===== src/rtl/alu_operand_sequencer.sv =====
// Two-operand entry sequencer for a 6-bit signed display: a debounced button
// captures A, then B, then shows a registered ALU result with signed overflow.
module alu_operand_sequencer #(
  parameter int DEBOUNCE_CYCLES = 1000000,
  parameter int WIDTH           = 6
) (
  input  logic             clk_100MHz,
  input  logic             reset_n,
  input  logic [WIDTH-1:0] switches,
  input  logic [2:0]       op_sel,
  input  logic             btn_enter,
  output logic [WIDTH-1:0] value,
  output logic             overflow,
  output logic [1:0]       phase,
  output logic             result_valid
);

  localparam int                CNT_W   = (DEBOUNCE_CYCLES > 2) ? $clog2(DEBOUNCE_CYCLES) : 1;
  localparam logic [CNT_W-1:0]  CNT_MAX = CNT_W'(DEBOUNCE_CYCLES - 1);

  typedef enum logic [1:0] {
    LOAD_A      = 2'b00,
    LOAD_B      = 2'b01,
    SHOW_RESULT = 2'b10,
    ILLEGAL     = 2'b11
  } state_e;

  typedef enum logic [2:0] {
    OP_ADD = 3'b000,
    OP_SUB = 3'b001,
    OP_AND = 3'b010,
    OP_OR  = 3'b011,
    OP_XOR = 3'b100,
    OP_NEG = 3'b101,
    OP_SHL = 3'b110,
    OP_SAR = 3'b111
  } op_e;

  logic             sync1_q, sync2_q;
  logic [CNT_W-1:0] cnt_q;
  logic             stable_q, stable_prev_q;
  logic [1:0]       warm_q;
  logic             armed_q;
  logic             press_q;

  state_e           state_q;
  logic [WIDTH-1:0] a_q, b_q, result_q;
  logic             ovf_q, valid_q, live_q;

  logic [WIDTH-1:0] operand_b;
  logic [WIDTH-1:0] alu_result_d;
  logic             alu_ovf_d;

  // NOTE: every clocked process uses non-blocking assignments so all flops
  // sample pre-edge values and the order of statements does not matter.
  always_ff @(posedge clk_100MHz or negedge reset_n) begin
    if (!reset_n) begin
      sync1_q <= 1'b0;
      sync2_q <= 1'b0;
    end else begin
      sync1_q <= btn_enter;
      sync2_q <= sync1_q;
    end
  end

  // The stable level only moves after DEBOUNCE_CYCLES of continuous disagreement.
  always_ff @(posedge clk_100MHz or negedge reset_n) begin
    if (!reset_n) begin
      cnt_q    <= '0;
      stable_q <= 1'b0;
    end else if (sync2_q == stable_q) begin
      cnt_q <= '0;
    end else if (cnt_q == CNT_MAX) begin
      stable_q <= sync2_q;
      cnt_q    <= '0;
    end else begin
      cnt_q <= cnt_q + CNT_W'(1);
    end
  end

  // A button still held through reset must be seen released (once the
  // synchronizer holds real samples) before any rising edge counts as a press.
  always_ff @(posedge clk_100MHz or negedge reset_n) begin
    if (!reset_n) begin
      warm_q        <= 2'd0;
      armed_q       <= 1'b0;
      stable_prev_q <= 1'b0;
      press_q       <= 1'b0;
    end else begin
      if (warm_q != 2'd2) warm_q <= warm_q + 2'd1;
      if (warm_q == 2'd2 && !sync2_q) armed_q <= 1'b1;
      stable_prev_q <= stable_q;
      press_q       <= stable_q & ~stable_prev_q & armed_q;
    end
  end

  assign operand_b = (state_q == LOAD_B) ? switches : b_q;

  // NOTE: outputs get a default before the case so no path leaves them
  // unassigned, which would otherwise infer a latch.
  always_comb begin
    alu_result_d = '0;
    alu_ovf_d    = 1'b0;
    case (op_e'(op_sel))
      OP_ADD: begin
        alu_result_d = a_q + operand_b;
        alu_ovf_d    = (a_q[WIDTH-1] == operand_b[WIDTH-1]) &&
                       (alu_result_d[WIDTH-1] != a_q[WIDTH-1]);
      end
      OP_SUB: begin
        alu_result_d = a_q - operand_b;
        alu_ovf_d    = (a_q[WIDTH-1] != operand_b[WIDTH-1]) &&
                       (alu_result_d[WIDTH-1] != a_q[WIDTH-1]);
      end
      OP_AND: alu_result_d = a_q & operand_b;
      OP_OR:  alu_result_d = a_q | operand_b;
      OP_XOR: alu_result_d = a_q ^ operand_b;
      OP_NEG: begin
        alu_result_d = -a_q;
        alu_ovf_d    = (a_q == {1'b1, {(WIDTH-1){1'b0}}});
      end
      OP_SHL: begin
        alu_result_d = {a_q[WIDTH-2:0], 1'b0};
        alu_ovf_d    = a_q[WIDTH-1] ^ a_q[WIDTH-2];
      end
      OP_SAR: alu_result_d = {a_q[WIDTH-1], a_q[WIDTH-1:1]};
      default: ;
    endcase
  end

  always_ff @(posedge clk_100MHz or negedge reset_n) begin
    if (!reset_n) begin
      state_q  <= LOAD_A;
      a_q      <= '0;
      b_q      <= '0;
      result_q <= '0;
      ovf_q    <= 1'b0;
      valid_q  <= 1'b0;
      live_q   <= 1'b0;
    end else begin
      live_q <= 1'b1;
      case (state_q)
        LOAD_A: if (press_q) begin
          a_q     <= switches;
          state_q <= LOAD_B;
        end
        LOAD_B: if (press_q) begin
          b_q      <= switches;
          result_q <= alu_result_d;
          ovf_q    <= alu_ovf_d;
          valid_q  <= 1'b1;
          state_q  <= SHOW_RESULT;
        end
        SHOW_RESULT: if (press_q) begin
          valid_q <= 1'b0;
          ovf_q   <= 1'b0;
          state_q <= LOAD_A;
        end
        default: begin
          valid_q <= 1'b0;
          ovf_q   <= 1'b0;
          state_q <= LOAD_A;
        end
      endcase
    end
  end

  // Switch pass-through is held at zero until the first clock after reset.
  always_comb begin
    value = '0;
    case (state_q)
      LOAD_A, LOAD_B: value = live_q ? switches : '0;
      SHOW_RESULT:    value = result_q;
      default:        value = '0;
    endcase
  end

  assign phase        = state_q;
  assign overflow     = ovf_q;
  assign result_valid = valid_q;

endmodule


===== config.mk =====
export PLATFORM = ihp-sg13g2
export DESIGN_NAME = alu_operand_sequencer
export DESIGN_NICKNAME = d
export VERILOG_FILES = /design/src/rtl/alu_operand_sequencer.sv
export SDC_FILE = /design/constraint.sdc
export NUM_CORES = 1
export LEC_CHECK = 0
export BUFFER_PORTS_ARGS = -buffer_cell sg13g2_buf_2
export CAP_MARGIN = 20
export CORE_UTILIZATION = 35
export DETAILED_ROUTE_END_ITERATION = 7
export SKIP_CTS_REPAIR_TIMING = 1
export SLEW_MARGIN = 5
export SYNTH_ARGS = -nofsm -noshare
export SYNTH_HDL_FRONTEND = slang
export SYNTH_SLANG_ARGS = --single-unit

===== constraint.sdc =====
create_clock -name clk_100MHz -period 2.27 [get_ports clk_100MHz]
set_clock_uncertainty 0.2 [all_clocks]
set_input_delay 0 -clock clk_100MHz [delete_from_list [all_inputs] [get_ports clk_100MHz]]
set_output_delay 0 -clock clk_100MHz [all_outputs]
set_load 0.02 [all_outputs]

===== ihp-sg13g2_excerpts/config.mk =====
# Some lines of ihp-sg13g2/config.mk
# A value set with ?= is a default, which the design's own settings replace.
export DONT_USE_CELLS += \
sg13g2_lgcp_1 \
sg13g2_sighold \
sg13g2_slgcp_1 \
sg13g2_dfrbp_2
export IO_PLACER_V ?= Metal2
export IO_PLACER_H ?= Metal3
export CORE_MARGIN ?= 17.5
export PLACE_DENSITY ?= 0.65
export MIN_ROUTING_LAYER    ?= Metal2
export MAX_ROUTING_LAYER    ?= Metal5

===== ihp-sg13g2_excerpts/tech.lef =====
# Some lines of ihp-sg13g2/lef/sg13g2_tech.lef
LAYER Metal2
  TYPE ROUTING ;
  DIRECTION VERTICAL ;
  PITCH 0.48 ;
  WIDTH 0.20 ;
END Metal2
LAYER Metal3
  TYPE ROUTING ;
  DIRECTION HORIZONTAL ;
  PITCH 0.42 ;
  WIDTH 0.20 ;
END Metal3
LAYER Metal4
  TYPE ROUTING ;
  DIRECTION VERTICAL ;
  PITCH 0.48 ;
  WIDTH 0.20 ;
END Metal4
LAYER Metal5
  TYPE ROUTING ;
  DIRECTION HORIZONTAL ;
  PITCH 0.42 ;
  WIDTH 0.20 ;
END Metal5
# Some lines of ihp-sg13g2/lef/sg13g2_stdcell.lef
SITE CoreSite
  CLASS CORE ;
  SIZE 0.48 BY 3.78 ;
END CoreSite

===== ihp-sg13g2_excerpts/setRC.tcl =====
# Some lines of ihp-sg13g2/setRC.tcl
# kohm/um and pF/um, for estimates until the routed wires are extracted.
set_layer_rc -layer Metal2 -resistance 2.53519E-03 -capacitance 1.69121E-04
set_layer_rc -layer Metal3 -resistance 1.54329E-03 -capacitance 1.82832E-04
set_layer_rc -layer Metal4 -resistance 6.31424E-04 -capacitance 1.66454E-04
set_layer_rc -layer Metal5 -resistance 6.84051E-04 -capacitance 8.57431E-05
set_wire_rc -signal -resistance 2.07259E-03 -capacitance 1.73072E-04
set_wire_rc -clock -resistance 2.48603E-03 -capacitance 1.44812E-04

===== ihp-sg13g2_excerpts/cells.lib =====
/* Parts of the Liberty data used for synthesis and timing (excerpt, values as in the source).
   Cells: for some kinds of gate, the type with the most instances after synthesis (run 1). Some
   cells of the worst setup path after synthesis (run 1) are included. Delay tables are given for
   some arcs of that path, cut to the rows and columns near its slews and loads. Where several
   tables fit an arc's edges, the slowest sets its delay; tables that set no delay on this path are
   left out. Further tables are examples, with their first few index points only. Other cells,
   attributes and tables are omitted. */
/* ihp-sg13g2/lib/sg13g2_stdcell_typ_1p20V_25C.lib */
library (sg13g2_stdcell_typ_1p20V_25C) {
  delay_model : table_lookup;
  capacitive_load_unit (1,pf);
  leakage_power_unit : "1pW";
  time_unit : "1ns";
  voltage_unit : "1V";
  input_threshold_pct_fall : 50;
  input_threshold_pct_rise : 50;
  nom_temperature : 25;
  nom_voltage : 1.2;
  output_threshold_pct_fall : 50;
  output_threshold_pct_rise : 50;
  slew_lower_threshold_pct_fall : 20;
  slew_lower_threshold_pct_rise : 20;
  slew_upper_threshold_pct_fall : 80;
  slew_upper_threshold_pct_rise : 80;
  operating_conditions (sg13g2_stdcell_typ_1p20V_25C) {
    process : 1;
    temperature : 25;
    voltage : 1.2;
  }
  power_lut_template (POWER_7x7ds1) {
    variable_1 : input_transition_time;
    variable_2 : total_output_net_capacitance;
  }
  lu_table_template (TIMING_DELAY_7x7ds1) {
    variable_1 : input_net_transition;
    variable_2 : total_output_net_capacitance;
  }
  power_lut_template (passive_POWER_7x1ds1) {
    variable_1 : input_transition_time;
  }
  cell (sg13g2_and4_1) {
    area : 14.5152;
    pin (X) {
      direction : "output";
      function : "(A*B*C*D)";
      timing () {
        related_pin : "B";
        timing_sense : positive_unate;
        timing_type : combinational;
        cell_rise (TIMING_DELAY_7x7ds1) {
          index_1 ("0.0186, 0.0966");
          index_2 ("0.001, 0.0234");
          values ( \
            "0.127583, 0.210797", \
            "0.157046, 0.240545" \
          );
        }
      }
    }
    pin (A) {
      direction : "input";
      capacitance : 0.00236977;
    }
    pin (B) {
      direction : "input";
      capacitance : 0.00249579;
    }
    pin (C) {
      direction : "input";
      capacitance : 0.00249119;
    }
    pin (D) {
      direction : "input";
      capacitance : 0.00249915;
    }
  }
  cell (sg13g2_buf_8) {
    area : 23.5872;
    pin (X) {
      direction : "output";
      function : "A";
      timing () {
        related_pin : "A";
        timing_sense : positive_unate;
        timing_type : combinational;
        cell_rise (TIMING_DELAY_7x7ds1) {
          index_1 ("0.0186, 0.0966");
          index_2 ("0.001, 0.1872, 0.312");
          values ( \
            "0.0558704, 0.128711, 0.172578", \
            "0.0936785, 0.167695, 0.211413" \
          );
        }
      }
    }
    pin (A) {
      direction : "input";
      capacitance : 0.00856578;
    }
  }
  cell (sg13g2_dfrbpq_1) {
    area : 48.9888;
    cell_leakage_power : 510.516;
    pin (Q) {
      direction : "output";
      function : "IQ";
      timing () {
        related_pin : "CLK";
        timing_sense : non_unate;
        timing_type : rising_edge;
        cell_rise (TIMING_DELAY_7x7ds1) {
          index_1 ("0.0186, 0.0966");
          index_2 ("0.001, 0.0234");
          values ( \
            "0.156312, 0.221556", \
            "0.193883, 0.259702" \
          );
        }
      }
    }
    pin (CLK) {
      direction : "input";
      capacitance : 0.00276968;
      internal_power () {
        rise_power (passive_POWER_7x1ds1) {
          index_1 ("0.0186, 0.0966");
          values ( \
            "0.0110468, 0.0106605" \
          );
        }
      }
    }
    pin (D) {
      direction : "input";
      capacitance : 0.00141962;
    }
    pin (RESET_B) {
      direction : "input";
      capacitance : 0.00508666;
    }
    ff (IQ,IQN) {
      clear : "RESET_B'";
      clocked_on : "CLK";
      next_state : "D";
    }
  }
  cell (sg13g2_nand2_1) {
    area : 7.2576;
    cell_leakage_power : 81.2456;
    pin (Y) {
      direction : "output";
      function : "!(A*B)";
    }
    pin (A) {
      direction : "input";
      capacitance : 0.00288593;
    }
    pin (B) {
      direction : "input";
      capacitance : 0.00297812;
    }
  }
  cell (sg13g2_nand3_1) {
    area : 9.072;
    pin (Y) {
      direction : "output";
      function : "!(A*B*C)";
      timing () {
        related_pin : "C";
        timing_sense : negative_unate;
        timing_type : combinational;
        cell_fall (TIMING_DELAY_7x7ds1) {
          index_1 ("0.0186, 0.0966, 0.174");
          index_2 ("0.001, 0.0234, 0.039");
          values ( \
            "0.0571511, 0.192513, 0.285443", \
            "0.0828929, 0.223763, 0.317191", \
            "0.099889, 0.250183, 0.344842" \
          );
        }
      }
    }
    pin (A) {
      direction : "input";
      capacitance : 0.00287977;
    }
    pin (B) {
      direction : "input";
      capacitance : 0.00300949;
    }
    pin (C) {
      direction : "input";
      capacitance : 0.00297917;
    }
  }
  cell (sg13g2_nor2_2) {
    area : 10.8864;
    pin (Y) {
      direction : "output";
      function : "!(A+B)";
      timing () {
        related_pin : "B";
        timing_sense : negative_unate;
        timing_type : combinational;
        cell_rise (TIMING_DELAY_7x7ds1) {
          index_1 ("0.0186, 0.0966");
          index_2 ("0.001, 0.0234");
          values ( \
            "0.0310609, 0.0993172", \
            "0.0515849, 0.133242" \
          );
        }
      }
    }
    pin (A) {
      direction : "input";
      capacitance : 0.00580332;
    }
    pin (B) {
      direction : "input";
      capacitance : 0.00560432;
    }
  }
  cell (sg13g2_o21ai_1) {
    area : 9.072;
    cell_leakage_power : 126.64;
    pin (Y) {
      direction : "output";
      function : "!((A1+A2)*B1)";
      internal_power () {
        related_pin : "B1";
        rise_power (POWER_7x7ds1) {
          index_1 ("0.0186, 0.0966");
          index_2 ("0.001, 0.0234");
          values ( \
            "0.00172614, 0.00224959", \
            "0.00156982, 0.00200902" \
          );
        }
      }
    }
    pin (A1) {
      direction : "input";
      capacitance : 0.00337155;
    }
    pin (A2) {
      direction : "input";
      capacitance : 0.0033406;
    }
    pin (B1) {
      direction : "input";
      capacitance : 0.00320963;
    }
  }
  cell (sg13g2_xor2_1) {
    area : 14.5152;
    pin (X) {
      direction : "output";
      function : "(A^B)";
      timing () {
        related_pin : "B";
        timing_sense : positive_unate;
        timing_type : combinational;
        when : "!A";
        cell_fall (TIMING_DELAY_7x7ds1) {
          index_1 ("0.0186, 0.0966, 0.174");
          index_2 ("0.001, 0.0234");
          values ( \
            "0.0809645, 0.141876", \
            "0.112178, 0.174534", \
            "0.133433, 0.197358" \
          );
        }
      }
    }
    pin (A) {
      direction : "input";
      capacitance : 0.00574527;
    }
    pin (B) {
      direction : "input";
      capacitance : 0.00513561;
    }
  }
}

==> After elaboration in Yosys (flattened, before gate mapping) <==
Cells that the tools add are included.
{ "totals": {"regBits": 51, "inputBits": 12, "output_inout_bits": 10, "elab_cells": 78} }
{ "op_classes": {"add_sub_neg": 5, "n_eq_ne": 21, "mux": 16, "bitwise": 9, "n_reduce_logical": 12} }
{ "op_table": {"columns": ["cell", "n"], "rows": [
  ["$pmux W6 S8", 1],
  ["$mux W20", 2],
  ["$add A20 B1 Y20 const B", 1],
  ["$eq A20 B20 Y1 const B", 1],
  ["$eq A3 B3 Y1 const B", 4],
  ["$mux W6", 2],
  ["$pmux W6 S2", 1],
  ["$ne A2 B2 Y1 const B", 4],
  ["$add A6 B6 Y6", 1],
  ["$and A6 B6 Y6", 1],
  ["$eq A3 B2 Y1 const B", 2],
  ["$eq A6 B6 Y1 const B", 1],
  ["$mux W2", 3],
  ["$neg A6 Y6", 1],
  ["$or A6 B6 Y6", 1],
  ["$pmux W1 S3", 2],
  ["$pmux W2 S3", 1],
  ["$reduce_and A2 Y1", 3],
  ["$reduce_and A3 Y1", 2],
  ["$sub A6 B6 Y6", 1],
  ["$xor A6 B6 Y6", 1],
  ["$eq A2 B2 Y1 const B", 2],
  ["$pmux W1 S4", 1],
  ["$eq A3 B1 Y1 const B", 1],
  ["13 further kinds", 23]
]} }

==> Logic depth before layout (Yosys ltp) <==
Gate-level depths: netlist (run 1).
{ "depth": {"word_depth": 8, "ltp_mapped": 13, "mapped_depth_nobuf": 8} }

==> Worst setup path before layout (run 1) <==
OpenSTA, ideal clock, no wires.
{ "synth_path": {"kind": "flip-flop to flip-flop", "from": "register cnt_q[1]", "to": "register cnt_q[18]", "setup_ns": 0.120, "arrival_time_ns": 1.637, "t_required_ns": 1.950, "path_slack_ns": 0.314, "path_stages_with_launch": 14, "path_buffers": 5, "period_less_slack_ns": 1.956, "path_cell_list": "dfrbpq_1 -> and4_1 -> buf_2 -> and4_1 -> buf_2 -> and4_1 -> buf_2 -> and4_1 -> buf_2 -> and4_1 -> buf_8 -> nand3_1 -> xor2_1 -> nor2_2"} }
{ "synth_via": {"elab_chain_len": 3, "elab_cells_between_ends": 4, "classes_between": "1 x add/sub; 1 x eq/ne; 2 x mux"} }
{ "synth_rtl": {"columns": ["item", "line_no", "text"], "rows": [
  ["start: declaration", "40", "logic [CNT_W-1:0] cnt_q;"],
  ["start signal: assignment", "77", "cnt_q <= cnt_q + CNT_W'(1);"],
  ["$add A20 B1 Y20 or $eq A20 B20 Y1 (tied branches)", "77, 73", null],
  ["$mux W20 (*)", "73", "end else if (cnt_q == CNT_MAX) begin"],
  ["$mux W20 (*)", "71", "end else if (sync2_q == stable_q) begin"]
]} }
Every way passes the cells marked *; elsewhere a longest branch is shown, timed or not.
A chain may end at the register's enable or synchronous reset.

==> Worst setup path after layout (run 1) <==
{ "layout_path": {"from": "register cnt_q[0]", "to": "register cnt_q[18]"} }
The elaborated chain is that of the path after synthesis.

==> The excerpt's cells in the synthesized netlist (run 1) <==
{ "synth_cell_usage": {"columns": ["cell", "n", "total_area_um2"], "rows": [
  ["dfrbpq_1", 51, 2498.4],
  ["o21ai_1", 51, 462.7],
  ["nand2_1", 51, 370.1],
  ["xor2_1", 11, 159.7],
  ["nand3_1", 11, 99.8],
  ["and4_1", 6, 87.1],
  ["buf_8", 1, 23.6],
  ["nor2_2", 1, 10.9],
  ["other types (20)", 238, 2340.2],
  ["total", 421, 6052.5]
]} }

==> Slew, load and delay along the worst setup path after synthesis (run 1) <==
OpenSTA, ideal clock, no wires.
{ "synth_path_start": {"kind": "flip-flop to flip-flop", "launch_clk_at_ns": 0.0000} }
{ "synth_path_arcs": {"columns": ["cell", "arc", "edge_in_out", "in_slew_ns", "load_cap_pF", "arc_delay_ns", "t_out_ns"], "rows": [
  ["dfrbpq_1", "CLK -> Q", "rise -> rise", 0.0000, 0.0138, 0.1847, 0.1847],
  ["and4_1", "B -> X", "rise -> rise", 0.0665, 0.0027, 0.1519, 0.3366],
  ["buf_2", "A -> X", "rise -> rise", 0.0381, 0.0133, 0.0844, 0.4210],
  ["and4_1", "D -> X", "rise -> rise", 0.0396, 0.0027, 0.1534, 0.5743],
  ["buf_2", "A -> X", "rise -> rise", 0.0380, 0.0139, 0.0851, 0.6595],
  ["and4_1", "D -> X", "rise -> rise", 0.0406, 0.0027, 0.1537, 0.8132],
  ["buf_2", "A -> X", "rise -> rise", 0.0381, 0.0139, 0.0852, 0.8984],
  ["and4_1", "D -> X", "rise -> rise", 0.0406, 0.0027, 0.1537, 1.0521],
  ["buf_2", "A -> X", "rise -> rise", 0.0381, 0.0139, 0.0852, 1.1373],
  ["and4_1", "D -> X", "rise -> rise", 0.0406, 0.0087, 0.1761, 1.3134],
  ["buf_8", "A -> X", "rise -> rise", 0.0610, 0.0144, 0.0817, 1.3952],
  ["nand3_1", "C -> Y", "rise -> fall", 0.0228, 0.0050, 0.0831, 1.4783],
  ["xor2_1", "B -> X", "fall -> fall", 0.0722, 0.0055, 0.1147, 1.5930],
  ["nor2_2", "B -> Y", "fall -> rise", 0.0610, 0.0014, 0.0436, 1.6366]
]} }
{ "synth_path_end": {"arrival_time_ns": 1.6366, "t_required_ns": 1.9502, "path_slack_ns": 0.3136} }

==> parameters.txt, run 1 <==
Parameter                              Value

Placed design
  Final HPWL from detailed placement ... 8.432 mm
  Area after detailed placement ... 6173 um^2
  Count of input and output buffers ... 21
  Final estimated routing congestion in global placement ... 0.4565

Power and ir drop
  Proportion of power drawn by combinational gates ... 6.8%
  Power per cell area ... 255.0 nW/um^2
  Share of power burned in registers ... 72.4%
  Worst-case vdd ir drop ... 3.832 mV
  P_sw ... 0.2646 mW
  Clock Power Share ... 20.7%
  Static leakage power ... 676.4 nW
  Internal power of the cells ... 1.391 mW
  Proportion of total power due to net switching ... 15.98%

Worst setup path
  Internal reg-to-reg setup slack ... 0.32 ns
  Worst Path Max Fanout ... 5
  Arrival @ worst endpoint ... 1.86 ns
  R2R depth ... 8
  Number of buffers and inverters on the critical path ... 0
  Category of the critical setup timing path ... flop to flop
  Worst reg2reg endpoint ... cnt_q[18]
  Reg-to-Reg Start ... cnt_q[0]
  Startpoint of the most critical setup path ... cnt_q[0]
  Capturing element type of the critical path ... flop
  Slowest CP cell ... and4_1
  CP Cell Sequence ... and4_1, and4_1, and4_1, and4_1, and4_1, nand3_1, xor2_1, nor2_2
  Total stage count of the critical path ... 8
  Worst endpoint required time ... 2.19 ns
  Critical path launch point type ... flop
  Cell class contributing the biggest share of worst-path delay ... simple AND/OR/NAND/NOR gates
  Slowest stage delay, CP ... 0.24 ns
  CP dominant cell by count ... and4_1

Global routing
  Maximum number of pins on one net before global-route repair ... 9
  Grt total ovfl ... 0
  Aggregate global-route resource usage ... 5.247%
  Number of antenna violations at the first check in global routing ... 0
  Wire length of the first global-routing pass ... 17.24 mm
  Via count of the first global-routing pass ... 2834

Route
  Pre-antenna DRT Iters ... 4
  Total via count after detailed routing ... 2963
  Routed length per placed instance ... 23.18 um
  Detailed Route Iter0 Violations ... 154
  Metal3 Routed Length ... 4.469 mm
  Detailed-route wire length ... 10.66 mm
  Metal2 Routed Length ... 5.780 mm
  Amount of wire on Metal4 after detailed routing ... 410 um
  Count of unresolved DRC violations after routing ... 0
  Detail Route Antenna Nets ... 0
  Number of vias per cell after detailed routing ... 6.441

Floorplan
  Die width ... 166.5 um
  Placeable core region ... 16840 um^2
  Die outline area ... 27720 um^2
  Count of standard-cell rows ... 34
  Number of top-level pins ... 22
  Initial core utilization ... 35.94%
  Well tap count ... 0
  Die Height ... 166.5 um

Hold path
  Hold EP ... result_q[3]
  Cells on Worst Hold Path ... 5
  HP Start ... op_sel[1]
  Class of the worst hold path ... input pin to flop

Clocking
  Root buffer cell ... buf_4
  Clock sink total ... 51
  CTS H-Tree Depth ... 3
  Clock insertion delay at the later pin of the skew report ... 0.23 ns
  TritonCTS clock tree ... built
  Inserted Clock Buffers ... 9
  Clock transition at the register clock pins on the worst setup and hold paths after CTS ... 0.05 ns
  Buffers from clock root to sink, at most ... 2

Synth
  Top area cells in the synthesized netlist ... dfrbpq_1 (41%), o21ai_1 (7.6%), nand2_1 (6.1%)
  Post-Synthesis Cells ... 421
  Top cell type's share of synthesized area ... 41.28%
  Distinct cell type count after synthesis ... 28
  Post-Synthesis Net Count ... 433
  Per-instance average area after synthesis ... 14.38 um^2
  Post-synthesis sequential element count ... 51
  Sequential element share of the synthesized area ... 41.28%
  Cell taking the most area after synthesis ... dfrbpq_1
  Main flop type after synthesis ... dfrbpq_1
  Area of the mapped netlist ... 6053 um^2
  Yosys synthesis warning count ... 1

STA
  Time the final worst path needs with I/O delays and setup ... 1.949 ns
  Fmax ... 513.2 MHz
  Final clock period utilization by the worst path ... 85.84%
  Final hold violations ... 2
  Transition time of the tightest slew-check pin ... 0.3491 ns
  Total negative slack ... 0 ns
  Pins over their fanout limit ... 0
  Setup violators final ... 0
  Setup repair after global routing missed its margin ... false
  Final number of max-transition violations ... 0
  Normalized max-slew margin ... 86.08%
  Post-route worst hold slack ... -0.01425 ns

Final layout
  Cell area after layout ... 6494 um^2
  Area of the multi-input gates ... 3133 um^2
  Most used cells in the layout excluding fill and tap cells ... nand2_1 (51), o21ai_1 (51), dfrbpq_1 (51)
  Number of fillers in the final layout ... 1045
  Number of antenna diodes ... 0
  Share of cells above drive strength 1 ... 7.174%
  Synth-to-layout area growth ... 7.284%
  Layout Nets ... 469
  Storage element area ... 2498 um^2

Outcome
  Violations in the final reports ... hold timing
  Status ... finished, violations left

Flow run
  Max-capacitance violation count ... 0
==> worst max-delay path by stage <==
stage | to | slack [ns]
floorplan | cnt_q[18] | 0.31
global placement | result_q[4] | 0.38
detailed placement | cnt_q[18] | 0.35
CTS | cnt_q[18] | 0.34
global route | overflow | 0.14
finish | cnt_q[18] | 0.32
==> power by group through the flow <==
stage / combinational [mW] / clock (mW) / sequential [mW]
finish: 0.113 / 0.343 / 1.20
global placement: 0.102 / 0 / 1.21
detailed placement: 0.103 / 0 / 1.22
global route: 0.127 / 0.389 / 1.20
floorplan: 0.0620 / 0 / 1.21
CTS: 0.104 / 0.356 / 1.20
==> worst register-to-register path: cells and delay by family (launching register included) <==
| kind | cells | stage delay (ns) |
|---|---|---|
| DFF | 1 | 0.23 |
| xor gates and xnor gates | 1 | 0.12 |
| and+or+nand+nor | 7 | 1.29 |
==> sequential cells by signal (all words and copies together), names as in the netlist, 2 cells and up <==
name and flops:
cnt_q 20, a_q 6, b_q 6, result_q 6
phase 2, warm_q 2
==> stage by stage <==
stage                     std cells  setup slack [ns]  power, mW  util, %
after CTS                       450            0.3356      1.659    37.59
after floorplan                 421            0.3136      1.275        -
after global routing            460            0.1446      1.714    38.56
after detailed placement        436            0.3498      1.318    36.65
after global placement          436            0.3832      1.316    36.65
final                           460            0.3215      1.656    38.56
==> Yosys cell counts, drive strengths merged (4+ instances only) <==
cell type,count
dfrbpq,51
nand2,51
o21ai,51
nor2,45
buf,34
a21oi,28
inv,25
xnor2,22
mux2,15
nand3,11
xor2,11
a221oi,10
a22oi,10
nand2b,7
nor4,7
a21o,6
and2,6
and4,6
nor2b,6
and3,5
nor3,5
or3,4
==> layer usage <==
layer	GRT usage (%)	share of wire (%)	vias up
Metal5	0	0.038	-
Metal4	0	3.8	2
Metal3	7.794	42	87
Metal2	13.93	54	1334
Metal1	-	-	1540
==> logic make-up after synthesis <==
family | Yosys count | synth area share, %
and+or+nand+nor | 157 | 22.06
AOI/OAI and AO/OA | 105 | 17.29
buffers and inverters | 59 | 6.835
DFF | 51 | 41.28
xor gates and xnor gates | 33 | 7.914
muxes | 15 | 4.497
other | 1 | 0.1199
==> cell type report <==
cell class              count  area share (%)
flip-flops and latches     51           38.47
multi-input cells         310           48.25
clock buffers               9           2.012
clock inverters             5          0.4191
tie cells                   1          0.1118
inverters                  25           2.096
repair buffers             59           8.634
No activity file was read; power rests on OpenSTA's default activity.
==> run 2, diff against run 1 <==
--- a/config.mk
+++ b/config.mk
@@ -9,6 +9,8 @@
 export CAP_MARGIN = 20
 export CORE_UTILIZATION = 35
 export DETAILED_ROUTE_END_ITERATION = 7
+export GPL_ROUTABILITY_DRIVEN = 0
+export RECOVER_POWER = 100
 export SKIP_CTS_REPAIR_TIMING = 1
 export SLEW_MARGIN = 5
 export SYNTH_ARGS = -nofsm -noshare
==> run 2 against run 1 <==
Against the previous run: maximum frequency about the same; the run still ends with hold timing unresolved; via count is 0.54% lower; final cell count unchanged; clock power hardly changed; global-route usage did not move; register-to-register slack hardly changed; non-clock buffer count stayed put; power barely moved.
==> parameters.txt, run 2 (same netlist as run 1, synthesis figures left out) <==
Parameter                              Value

Outcome
  Status ... finished, violations left
  Violations in the final reports ... hold timing

Global routing
  Wire length of the first global-routing pass ... 17.24 mm
  Aggregate global-route resource usage ... 5.247%
  Maximum number of pins on one net before global-route repair ... 9
  Via count of the first global-routing pass ... 2834
  Grt total ovfl ... 0
  Number of antenna violations at the first check in global routing ... 0

Flow run
  Max-capacitance violation count ... 0

Floorplan
  Well tap count ... 0
  Die outline area ... 27720 um^2
  Number of top-level pins ... 22
  Die Height ... 166.5 um
  Placeable core region ... 16840 um^2
  Die width ... 166.5 um
  Initial core utilization ... 35.94%
  Count of standard-cell rows ... 34

STA
  Post-route worst hold slack ... -0.01729 ns
  Final clock period utilization by the worst path ... 85.87%
  Total negative slack ... 0 ns
  Final hold violations ... 2
  Pins over their fanout limit ... 0
  Normalized max-slew margin ... 86.43%
  Time the final worst path needs with I/O delays and setup ... 1.949 ns
  Final number of max-transition violations ... 0
  Transition time of the tightest slew-check pin ... 0.3403 ns
  Setup violators final ... 0
  Worst setup slack after layout ... 0.3208 ns
  Fmax ... 513.0 MHz
  Setup repair after global routing missed its margin ... false

Final layout
  Number of flip-flops in the largest register ... 20
  Synth-to-layout area growth ... 6.894%
  Layout Nets ... 469
  Cell area after layout ... 6470 um^2
  Share of cells above drive strength 1 ... 4.348%
  Final Instance Count excl. Fillers ... 460
  Layout Utilization ... 38.42%
  Most used cells in the layout excluding fill and tap cells ... nand2_1 (51), o21ai_1 (51), dfrbpq_1 (51)
  Register containing the most flip-flops in the final layout ... cnt_q
  Number of antenna diodes ... 0

Route
  Total via count after detailed routing ... 2947
  Count of unresolved DRC violations after routing ... 0
  Detailed Route Iter0 Violations ... 157
  Metal2 Routed Length ... 5.791 mm
  Pre-antenna DRT Iters ... 4
  Routed length per placed instance ... 23.19 um
  Metal3 Routed Length ... 4.484 mm
  Detailed-route wire length ... 10.67 mm
  Number of vias per cell after detailed routing ... 6.407
  Amount of wire on Metal4 after detailed routing ... 390 um
  Detail Route Antenna Nets ... 0

Placed design
  Worst Setup Slack post-DPL ... 0.3498 ns
  Area after detailed placement ... 6173 um^2
  Final HPWL from detailed placement ... 8.432 mm
  Placed cells ... 436
  Count of input and output buffers ... 21

Clocking
  Inserted Clock Buffers ... 9
  Root buffer cell ... buf_4
  TritonCTS clock tree ... built
  Clock transition at the register clock pins on the worst setup and hold paths after CTS ... 0.05 ns
  Clock insertion delay at the later pin of the skew report ... 0.23 ns
  Buffers from clock root to sink, at most ... 2
  Clock sink total ... 51
  CTS H-Tree Depth ... 3

Worst setup path
  Cell class contributing the biggest share of worst-path delay ... simple AND/OR/NAND/NOR gates
  Slowest CP cell ... and4_1
  Number of buffers and inverters on the critical path ... 0
  Critical path launch point type ... flop
  Capturing element type of the critical path ... flop
  Slowest stage delay, CP ... 0.24 ns
  Worst endpoint required time ... 2.19 ns
  Worst Path Max Fanout ... 5
  CP dominant cell by count ... and4_1
  Category of the critical setup timing path ... flop to flop
  CP Cell Sequence ... and4_1, and4_1, and4_1, and4_1, and4_1, nand3_1, xor2_1, nor2_2
  Arrival @ worst endpoint ... 1.87 ns

Power and ir drop
  Worst-case vdd ir drop ... 3.768 mV
  Power per cell area ... 255.8 nW/um^2
  Static leakage power ... 676.2 nW

Hold path
  Class of the worst hold path ... input pin to flop
## run 2: cell count changes in the layout (fill, tap and decap cells not counted)
cell   delta
buf_1    +13
buf_2    -13
## run 2: layout make-up
type,instances,area [um^2]
flip-flops and latches,51,2498
multi-input cells,310,3133
inverters,25,136.1
tie cells,1,7.258
clock buffers,9,130.6
repair buffers,59,537.1
clock inverters,5,27.22
fillers,1048,10370
## run 2: report_power, final
group / switching (mW) / internal (mW)
clock: 0.191 / 0.153
combinational: 0.0662 / 0.0451
sequential: 0.00828 / 1.19
## run 2: metrics by stage
step / total power, mW / hold WS, ns
floorplan: 1.275 / -0.1678
global placement: 1.316 / -0.1071
detailed placement: 1.318 / -0.1077
CTS: 1.659 / -0.3574
global route: 1.712 / 0.001999
finish: 1.655 / -0.01729
## run 2: routing by layer
metal | up-vias | GRT usage, % | part of all wire (%)
Metal5 | - | 0 | 0
Metal4 | 0 | 0 | 3.7
Metal3 | 71 | 7.794 | 42
Metal2 | 1334 | 13.93 | 54
Metal1 | 1542 | - | -
## run 2: final timing paths
check                                from           to  slack [ns]  cells past startpoint
max in group asynchronous         reset_n       b_q[0]        0.87                      5
worst min-delay path            op_sel[1]  result_q[3]       -0.02                      5
min in group asynchronous         reset_n    cnt_q[17]        0.20                      2
worst max-delay path             cnt_q[0]    cnt_q[18]        0.32                      8
worst max register to register   cnt_q[0]    cnt_q[18]        0.32                      8
worst min register to register    sync1_q      sync2_q           0                      0
## run 2: worst register-to-register path, delay by kind of cell (launching register included)
kind | cells | stage delay [ns]
and+or+nand+nor | 7 | 1.29
DFF | 1 | 0.23
xor gates and xnor gates | 1 | 0.12
